<file path="config.mk">
export PLATFORM = ihp-sg13g2
export DESIGN_NAME = mhp_frame_tx
export DESIGN_NICKNAME = d
export VERILOG_FILES = /design/src/rtl/mhp_pkg.sv /design/src/rtl/mhp_scs_accum.sv /design/src/rtl/mhp_frame_tx.sv
export SDC_FILE = /design/constraint.sdc
export NUM_CORES = 1
export LEC_CHECK = 0
export BUFFER_PORTS_ARGS = -buffer_cell sg13g2_buf_2
export CAP_MARGIN = 30
export CORE_MARGIN = 20
export CORE_UTILIZATION = 45
export CTS_CLUSTER_SIZE = 5
export DETAILED_ROUTE_END_ITERATION = 12
export MAX_ROUTING_LAYER = Metal4
export PLACE_DENSITY = 0.78
export SLEW_MARGIN = 20
export SYNTH_ARGS = -nofsm -noshare
export SYNTH_HDL_FRONTEND = slang
export SYNTH_HIERARCHICAL = 1
export SYNTH_SLANG_ARGS = --single-unit
</file>
<file path="constraint.sdc">
create_clock -name clk -period 4.2 [get_ports clk]
set_input_delay 1.05 -clock clk [delete_from_list [all_inputs] [get_ports clk]]
set_output_delay 1.05 -clock clk [all_outputs]
set_load 0.01 [all_outputs]
</file>
<file path="src/rtl/mhp_pkg.sv">
// Shared MHP framing definitions: lengths, TX state encoding and the SCS term weighting.
package mhp_pkg;

    localparam int HDR_LEN = 7;
    localparam int SCS_LEN = 2;

    typedef enum logic {
        IDLE = 1'b0,
        SEND = 1'b1
    } tx_state_t;

    // Each checksummed byte is weighted by a left shift of (byte position mod 4).
    function automatic logic [15:0] scs_term(input logic [7:0] data_byte, input logic [1:0] index);
        return {8'h00, data_byte} << index;
    endfunction

endpackage

</file>
<file path="src/rtl/mhp_scs_accum.sv">
// Running MHP frame checksum; next_sum exposes the sum including the byte on the inputs.
module mhp_scs_accum
    import mhp_pkg::*;
(
    input  logic        clk,
    input  logic        rst,
    input  logic        clear,
    input  logic        enable,
    input  logic [7:0]  data_byte,
    input  logic [1:0]  index,
    output logic [15:0] sum,
    output logic [15:0] next_sum
);

    assign next_sum = sum + scs_term(data_byte, index);

    always_ff @(posedge clk) begin
        if (rst || clear) begin
            sum <= '0;
        end else if (enable) begin
            sum <= next_sum;
        end
    end

endmodule

</file>
<file path="src/rtl/mhp_frame_tx.sv">
// MHP frame serializer: captures header and payload on start, streams them byte-wise, appends SCS.
//   state | meaning
//   IDLE  | waiting for start, outputs quiet
//   SEND  | presenting byte idx of the captured frame on the stream
module mhp_frame_tx
    import mhp_pkg::*;
#(
    parameter int MAX_PAYLOAD = 42,
    parameter int PLEN_W      = 6
) (
    input  logic                     clk,
    input  logic                     rst,
    input  logic                     start,
    input  logic [15:0]              i_dst,
    input  logic [15:0]              i_src,
    input  logic [15:0]              i_size,
    input  logic                     i_dir,
    input  logic [6:0]               i_type,
    input  logic [MAX_PAYLOAD*8-1:0] i_payload,
    input  logic [PLEN_W-1:0]        i_payload_size,
    output logic [7:0]               o_wdata,
    output logic                     o_wvalid,
    input  logic                     i_wready,
    output logic                     busy,
    output logic                     done
);

    localparam int CNT_W = $clog2(MAX_PAYLOAD + HDR_LEN + SCS_LEN + 1);
    localparam logic [PLEN_W-1:0] MAX_N = PLEN_W'(MAX_PAYLOAD);

    tx_state_t                state;
    logic [15:0]              dst_q;
    logic [15:0]              src_q;
    logic [15:0]              size_q;
    logic [7:0]               dirtype_q;
    logic [MAX_PAYLOAD*8-1:0] payload_q;
    logic [CNT_W-1:0]         n_q;
    logic [CNT_W-1:0]         idx;

    logic [CNT_W-1:0] nxt_idx;
    logic [CNT_W-1:0] scs_lo_idx;
    logic [CNT_W-1:0] scs_hi_idx;
    logic [CNT_W-1:0] pl_idx;
    logic             accept;
    logic             scs_clear;
    logic             scs_en;
    logic [15:0]      scs_sum;
    logic [15:0]      scs_next;
    logic [7:0]       data_nxt;
    logic [7:0]       scs_byte;

    assign accept     = (state == SEND) && o_wvalid && i_wready;
    assign nxt_idx    = idx + CNT_W'(1);
    assign scs_lo_idx = n_q + CNT_W'(HDR_LEN);
    assign scs_hi_idx = scs_lo_idx + CNT_W'(1);
    assign pl_idx     = nxt_idx - CNT_W'(HDR_LEN);
    assign scs_clear  = (state == IDLE) && start;
    assign scs_en     = accept && (idx < scs_lo_idx);

    // Low SCS byte must already include the byte being accepted, hence next_sum.
    assign scs_byte = (nxt_idx == scs_lo_idx) ? 8'(scs_next) : 8'(scs_sum >> 8);

    mhp_scs_accum u_scs (
        .clk       (clk),
        .rst       (rst),
        .clear     (scs_clear),
        .enable    (scs_en),
        .data_byte (o_wdata),
        .index     (idx[1:0]),
        .sum       (scs_sum),
        .next_sum  (scs_next)
    );

    always_comb begin
        data_nxt = 8'(payload_q >> {pl_idx, 3'b000});
        case (nxt_idx)
            CNT_W'(1): data_nxt = dst_q[15:8];
            CNT_W'(2): data_nxt = src_q[7:0];
            CNT_W'(3): data_nxt = src_q[15:8];
            CNT_W'(4): data_nxt = size_q[7:0];
            CNT_W'(5): data_nxt = size_q[15:8];
            CNT_W'(6): data_nxt = dirtype_q;
            default:   ;
        endcase
    end

    always_ff @(posedge clk) begin
        if (rst) begin
            state     <= IDLE;
            o_wvalid  <= 1'b0;
            o_wdata   <= '0;
            busy      <= 1'b0;
            done      <= 1'b0;
            idx       <= '0;
            n_q       <= '0;
            dst_q     <= '0;
            src_q     <= '0;
            size_q    <= '0;
            dirtype_q <= '0;
            payload_q <= '0;
        end else begin
            done <= 1'b0;
            case (state)
                IDLE: begin
                    if (start) begin
                        dst_q     <= i_dst;
                        src_q     <= i_src;
                        size_q    <= i_size;
                        dirtype_q <= {i_dir, i_type};
                        payload_q <= i_payload;
                        n_q       <= CNT_W'((i_payload_size > MAX_N) ? MAX_N : i_payload_size);
                        idx       <= '0;
                        o_wdata   <= i_dst[7:0];
                        o_wvalid  <= 1'b1;
                        busy      <= 1'b1;
                        state     <= SEND;
                    end
                end
                SEND: begin
                    if (accept) begin
                        if (idx == scs_hi_idx) begin
                            o_wvalid <= 1'b0;
                            o_wdata  <= '0;
                            busy     <= 1'b0;
                            done     <= 1'b1;
                            idx      <= '0;
                            state    <= IDLE;
                        end else begin
                            idx <= nxt_idx;
                            if (nxt_idx >= scs_lo_idx) begin
                                o_wdata <= scs_byte;
                            end else begin
                                o_wdata <= data_nxt;
                            end
                        end
                    end
                end
                default: state <= IDLE;
            endcase
        end
    end

endmodule
</file>
==> results of run 1 <==
==> metrics by stage <==
step / area [um^2] / worst slack [ns] / util, % / cells / hold slack (ns)
final: 53400 / 1.54 / 59.0 / 3536 / 0.295
after global routing: 53400 / 1.39 / 59.0 / 3536 / 0.308
after CTS: 53400 / 1.53 / 59.0 / 3536 / 0.296
after detailed placement: 48300 / 1.34 / 53.3 / 3422 / 0.290
after global placement: 48300 / 1.41 / 53.3 / 3422 / 0.285
after floorplan: 44600 / 2.05 / - / 2960 / 0.275
==> critical path: stages (launching register included) <==
cell      delay, ns
dfrbpq_1       0.31
buf_1          0.21
buf_1          0.22
nand3_1        0.24
buf_1          0.19
xnor2_1        0.14
mux2_1         0.19
mux2_1         0.13
nor4_2         0.15
buf_1          0.26
mux2_1         0.25
o21ai_1        0.11
a221oi_1       0.09
==> layout by cell type, fill, tap and decap left out, types with 4 or more instances in the layout <==
cell type,instances
a21o_1,10
a21oi_1,439
a221oi_1,30
a22oi_1,32
and2_1,28
and3_1,11
buf_1,272
buf_16,113
buf_2,414
dfrbpq_1,423
inv_1,33
mux2_1,46
mux2_2,4
mux4_1,79
nand2_1,830
nand2b_1,33
nand3_1,32
nand3b_1,5
nand4_1,14
nor2_1,69
nor2b_1,22
nor3_1,24
nor4_1,7
o21ai_1,82
or2_1,10
or3_1,4
tiehi,423
xnor2_1,23
xor2_1,11
==> path summary, 6_finish.rpt <==
kind                                     start             end  cells after the start
worst min register to register  payload_q[321]  payload_q[321]                      2
worst min-delay path            payload_q[321]  payload_q[321]                      2
worst max-delay path                    idx[0]      o_wdata[4]                     12
worst max register to register          idx[0]      o_wdata[4]                     12
==> layer usage <==
layer / wire length [um] / up-vias
Metal3: 50200 / 602
Metal1: - / 10600
Metal4: 3990 / 0
Metal5: 0 / -
Metal2: 53600 / 9572
==> power breakdown <==
group | internal, mW | switching, mW
clock network | 3.89 | 1.52
logic | 0.317 | 0.451
registers | 5.72 | 0.0832
total | 9.93 | 2.05
==> registers in the layout, indices dropped and copies added, names as in the netlist <==
register / count
busy: 1
src_q: 16
n_q: 6
idx: 6
dst_q: 8
payload_q: 336
done: 1
o_wdata: 8
u_scs/sum: 16
size_q: 16
dirtype_q: 8
state: 1
==> area by class of cell <==
| class | instances | area, um^2 | share of cell area, % |
|---|---|---|---|
| multi-input cells | 1856 | 18600 | 34.8 |
| repair buffers | 686 | 5730 | 10.7 |
| inverters | 34 | 191 | 0.357 |
| flip-flops and latches | 423 | 20700 | 38.8 |
| clock buffers | 113 | 5130 | 9.59 |
| tie cells | 423 | 3070 | 5.75 |
| clock inverters | 1 | 7.26 | 0.0136 |
==> out/metrics.cfg, run 1 <==
[timing]
final-setup-viol-count = 0
drv_fanout = 1
post-route-min-period_ns = 2.66
rsz0062_at_grt = no
post-route-period-util_pct = 63.4
timing.setup.tns_ns = 0
highest_achievable_clock_rate_mhz = 375
slew_headroom_pct = 74.2
timing_worst_slew_pin_value_ns = 0.647
timing.final.max_slew_violations = 0
final_hold_violations = 0
timing.clock.skew_ns = 0.00596

[clock_tree]
worst_skew_pair.late_latency_ns = 0.33
postCtsHoldBufs = 0
clockBufferDepth = 3
htreeDepth = 4
buffer_cell_driving_the_clock_tree_root = buf_16
postCtsSetupBuffers = 0
cts.sink_count = 423
cts_resized = 0
tritoncts = done
path_clk_slew_ns = 0.02
cts_buffers = 102

[finish]
antennaDiodeCount = 0
filler_cell_count = 4730
syn2layout_area_growth_pct = 28.7
drive_gt1_share_pct = 15.3
finalNetCount = 3928

[die]
io_pins = 413
placementRows = 79
die_area_um2 = 118000
start_util_pct = 45.8
tapcell.inserted = 0
placeableCoreArea_um2 = 90600
die_height_um = 344
die_x_um = 344

[critical_path]
crit_path_end_kind = register
path_max_fanout = 8
worst-endpoint-arrival_ns = 2.85
criticalPathCategory = reg -> reg
register_to_register_setup_slack_ns = 1.54
critical_path.startpoint_type = register
worstPathRequired_ns = 4.39

[grt]
grt_start_max_net_pins = 17
global_route.peak_usage_layer = Metal2
groute.layer.metal4.usage_pct = 0.247
antenna_found_initial = 1
grt_usage_pct = 16.0
global_route.usage.metal3_pct = 19.4
grt_use_metal2_pct = 27.6
first_global_vias = 21600
grt_overflow = 0
wire_length_of_the_first_global_routing_pass_mm = 158

[detailed_routing]
postRouteAntennaNets = 0
drt-pass1-iter-count = 5
wl_per_cell_um = 30.5
drcViolationCount = 0
dr.first_iter.drc_count = 1340
wl_mm = 108
via_per_inst = 5.88
routed-via-count = 20800

[power_and_ir_drop]
finalPower_mw = 12.0
pwr_cell_area_nw_per_um2 = 224
worst_ir_drop_vdd_mv = 10.4
cellLeakagePower_nw = 2660

[placed_design]
hpwl_mm = 87.5
globalplace.congestion = 0.752
port_buffers = 412

[synth]
synth-warning-count = 4
syn-instance-count = 2539
synth_area_um2 = 41500
synth.avg_cell_area_um2 = 16.4

[hold_path]
timing.hold.worst.class = reg -> reg

[outcome]
status = finished with violations
violations = max-fanout violations

[job]
max_cap_viols = 0

Note: power is estimated with default switching activity, not from simulation.
==> run 2: changes to the inputs <==
--- a/config.mk
+++ b/config.mk
@@ -5,6 +5,7 @@
 export SDC_FILE = /design/constraint.sdc
 export NUM_CORES = 1
 export LEC_CHECK = 0
+export ABC_AREA = 1
 export BUFFER_PORTS_ARGS = -buffer_cell sg13g2_buf_2
 export CAP_MARGIN = 30
 export CORE_MARGIN = 20
==> constraint.sdc (replaced) <==
create_clock -name clk -period 2.5 [get_ports clk]
set_input_delay 0.625 -clock clk [delete_from_list [all_inputs] [get_ports clk]]
set_output_delay 0.625 -clock clk [all_outputs]
set_load 0.01 [all_outputs]
==> out/metrics.cfg, run 2 <==
[outcome]
status = finished with violations  ; unchanged
violations = max-fanout violations  ; unchanged

[timing]
highest_achievable_clock_rate_mhz = 433  ; was 375 MHz
timing.setup.tns_ns = 0  ; unchanged
final_hold_violations = 0  ; unchanged
timing_worst_slew_pin_value_ns = 0.544  ; was 0.647 ns
final-setup-viol-count = 0  ; unchanged
rsz0062_at_grt = no  ; unchanged
drv_fanout = 1  ; unchanged
timing.final.max_slew_violations = 0  ; unchanged
timing.clock.skew_ns = 0.0146  ; was 0.00596 ns
post-route-period-util_pct = 92.5  ; was 63.4%
post-route-min-period_ns = 2.31  ; was 2.66 ns
slew_headroom_pct = 78.3  ; was 74.2%
finalWorstSetupSlack_ns = 0.189  ; was 1.54 ns
hold_ws_ns = 0.284  ; was 0.295 ns

[synth]
synth_area_um2 = 41800  ; was 41500 um^2
synth-warning-count = 4  ; unchanged
syn-instance-count = 2941  ; was 2539
synth.avg_cell_area_um2 = 14.2  ; was 16.4 um^2

[grt]
grt_start_max_net_pins = 17  ; unchanged
grt_overflow = 0  ; unchanged
first_global_vias = 22600  ; was 21600
wire_length_of_the_first_global_routing_pass_mm = 166  ; was 158 mm
grt_usage_pct = 17.0  ; was 16.0%
antenna_found_initial = 0  ; was 1

[placed_design]
port_buffers = 412  ; unchanged
globalplace.congestion = 0.707  ; was 0.752
place_ws_ns = 0.209  ; was 1.34 ns
hpwl_mm = 93.4  ; was 87.5 mm
placedCellCount = 3884  ; was 3422

[detailed_routing]
wl_mm = 115  ; was 108 mm
routedLengthmetal2_mm = 55.6  ; was 53.6 mm
detail_route_metal4_wl_mm = 8.42  ; was 3.99 mm
postRouteAntennaNets = 0  ; unchanged
routed-via-count = 23000  ; was 20800
drt-pass1-iter-count = 5  ; unchanged
drcViolationCount = 0  ; unchanged
wl_per_cell_um = 28.7  ; was 30.5 um
via_per_inst = 5.75  ; was 5.88
highest_routed_metal_layer = Metal4  ; unchanged
dr.first_iter.drc_count = 1669  ; was 1340
wl_metal3_mm = 50.9  ; was 50.2 mm

[die]
io_pins = 413  ; unchanged
die_area_um2 = 119000  ; was 118000 um^2
die_height_um = 345  ; was 344 um
die_x_um = 345  ; was 344 um
placementRows = 79  ; unchanged
tapcell.inserted = 0  ; unchanged
placeableCoreArea_um2 = 90900  ; was 90600 um^2
start_util_pct = 46.0  ; was 45.8%

[finish]
finalNetCount = 4390  ; was 3928
utilization_pct = 59.5  ; was 59.0%
final_cells = 3998  ; was 3536
syn2layout_area_growth_pct = 29.5  ; was 28.7%
largest_reg_flops = 336  ; unchanged
drive_gt1_share_pct = 17.6  ; was 15.3%
final_common_cell = o21ai_1  ; was nand2_1
most-common-layout-cells = o21ai_1 (559), buf_2 (444), inv_1 (439)  ; was nand2_1 (830), a21oi_1 (439), dfrbpq_1 (423), tiehi (423), buf_2 (414)
regMostFlops = payload_q  ; unchanged
antennaDiodeCount = 0  ; unchanged

[clock_tree]
htreeDepth = 4  ; unchanged
cts_resized = 0  ; unchanged
cts_buffers = 102  ; unchanged
tritoncts = done  ; unchanged
buffer_cell_driving_the_clock_tree_root = buf_16  ; unchanged
postCtsSetupBuffers = 0  ; unchanged
cts.sink_count = 423  ; unchanged
worst_skew_pair.late_latency_ns = 0.34  ; was 0.33 ns
path_clk_slew_ns = 0.02  ; about the same
clockBufferDepth = 3  ; unchanged
postCtsHoldBufs = 0  ; unchanged

[critical_path]
worstReg2RegStart = idx[1]  ; was idx[0]
crit_path_end_kind = register  ; unchanged
path_max_fanout = 7  ; was 8
cpPeakStageDelay_ns = 0.34  ; was 0.31 ns
worst-endpoint-arrival_ns = 2.52  ; was 2.85 ns
criticalPathCategory = reg -> reg  ; unchanged
critical_path.startpoint_type = register  ; unchanged
slowest_stage = nand3_1  ; was dfrbpq_1
crit_path_frequent_cell = nand2_1  ; was buf_1
worstPathRequired_ns = 2.71  ; was 4.39 ns
crit_path_start = idx[1]  ; was idx[0]
cell_chain_critical_path = buf_1, nand3_1, nand2_1, nand2_1, nand2_1, buf_1, buf_1, nand2_1, nand3_1, nand2_1, nand2_1, nand2_1, nor2b_2, nand2_1, nor2_2, nor2_2, nor2b_2, nor2b_2  ; was buf_1, buf_1, nand3_1, buf_1, xnor2_1, mux2_1, mux2_1, nor4_2, buf_1, mux2_1, o21ai_1, a221oi_1

[hold_path]
worst_hold_startpoint = payload_q[269]  ; was payload_q[321]
timing.hold.worst.class = reg -> reg  ; unchanged

[power_and_ir_drop]
worst_ir_drop_vdd_mv = 20.5  ; was 10.4 mV
cellLeakagePower_nw = 2650  ; was 2660 nW
pwr_cell_area_nw_per_um2 = 380  ; was 224 nW/um^2

[job]
max_cap_viols = 0  ; unchanged

[run 2: cell types whose count changed in the layout (fill, tap and decap cells not counted), moves of 71 or more]
cell	delta
o21ai_1	+477
nand2_1	-438
mux4_1	-79
nand3_1	+88
nor2_1	+71
inv_1	+406
[run 2: layout make-up]
cell class / count / area [um^2]
tie: 423 / 3070
clock buffer: 113 / 5130
timing repair buffer: 743 / 6340
clock inverter: 1 / 7.26
fill: 4858 / 36800
inverter: 450 / 2510
multi-input combinational: 1845 / 16300
sequential: 423 / 20700
[run 2: per-layer routing]
metal / vias to the layer above / GRT usage, %
Metal1: 11500 / -
Metal2: 10500 / 29.6
Metal3: 910 / 19.5
Metal4: 0 / 1.19
Metal5: - / -
[run 2: path summary, 6_finish.rpt]
| kind | end | slack [ns] | cells after the start |
|---|---|---|---|
| setup / recovery | o_wdata[4] | 0.19 | 18 |
| hold / removal | payload_q[269] | 0.28 | 2 |
| setup reg to reg | o_wdata[4] | 0.19 | 18 |
| hold reg to reg | payload_q[269] | 0.28 | 2 |
[run 2: critical path, delay by kind of cell (launching register included)]
kind / cells / cell delay [ns]
buffers and inverters: 3 / 0.54
DFF: 1 / 0.23
and+or+nand+nor: 15 / 1.42
[run 2: stage by stage]
stage | cell area, um^2 | power (mW)
after floorplan | 44800 | 10.8
after global placement | 48900 | 11.4
after detailed placement | 48900 | 11.4
after CTS | 54100 | 20.5
after global routing | 54100 | 21.0
final | 54100 | 20.5
[run 2: where the power goes]
group	internal [mW]	switching (mW)	total, mW
clock network	6.54	2.58	9.12
registers	9.75	0.152	9.91
logic	0.543	0.962	1.51
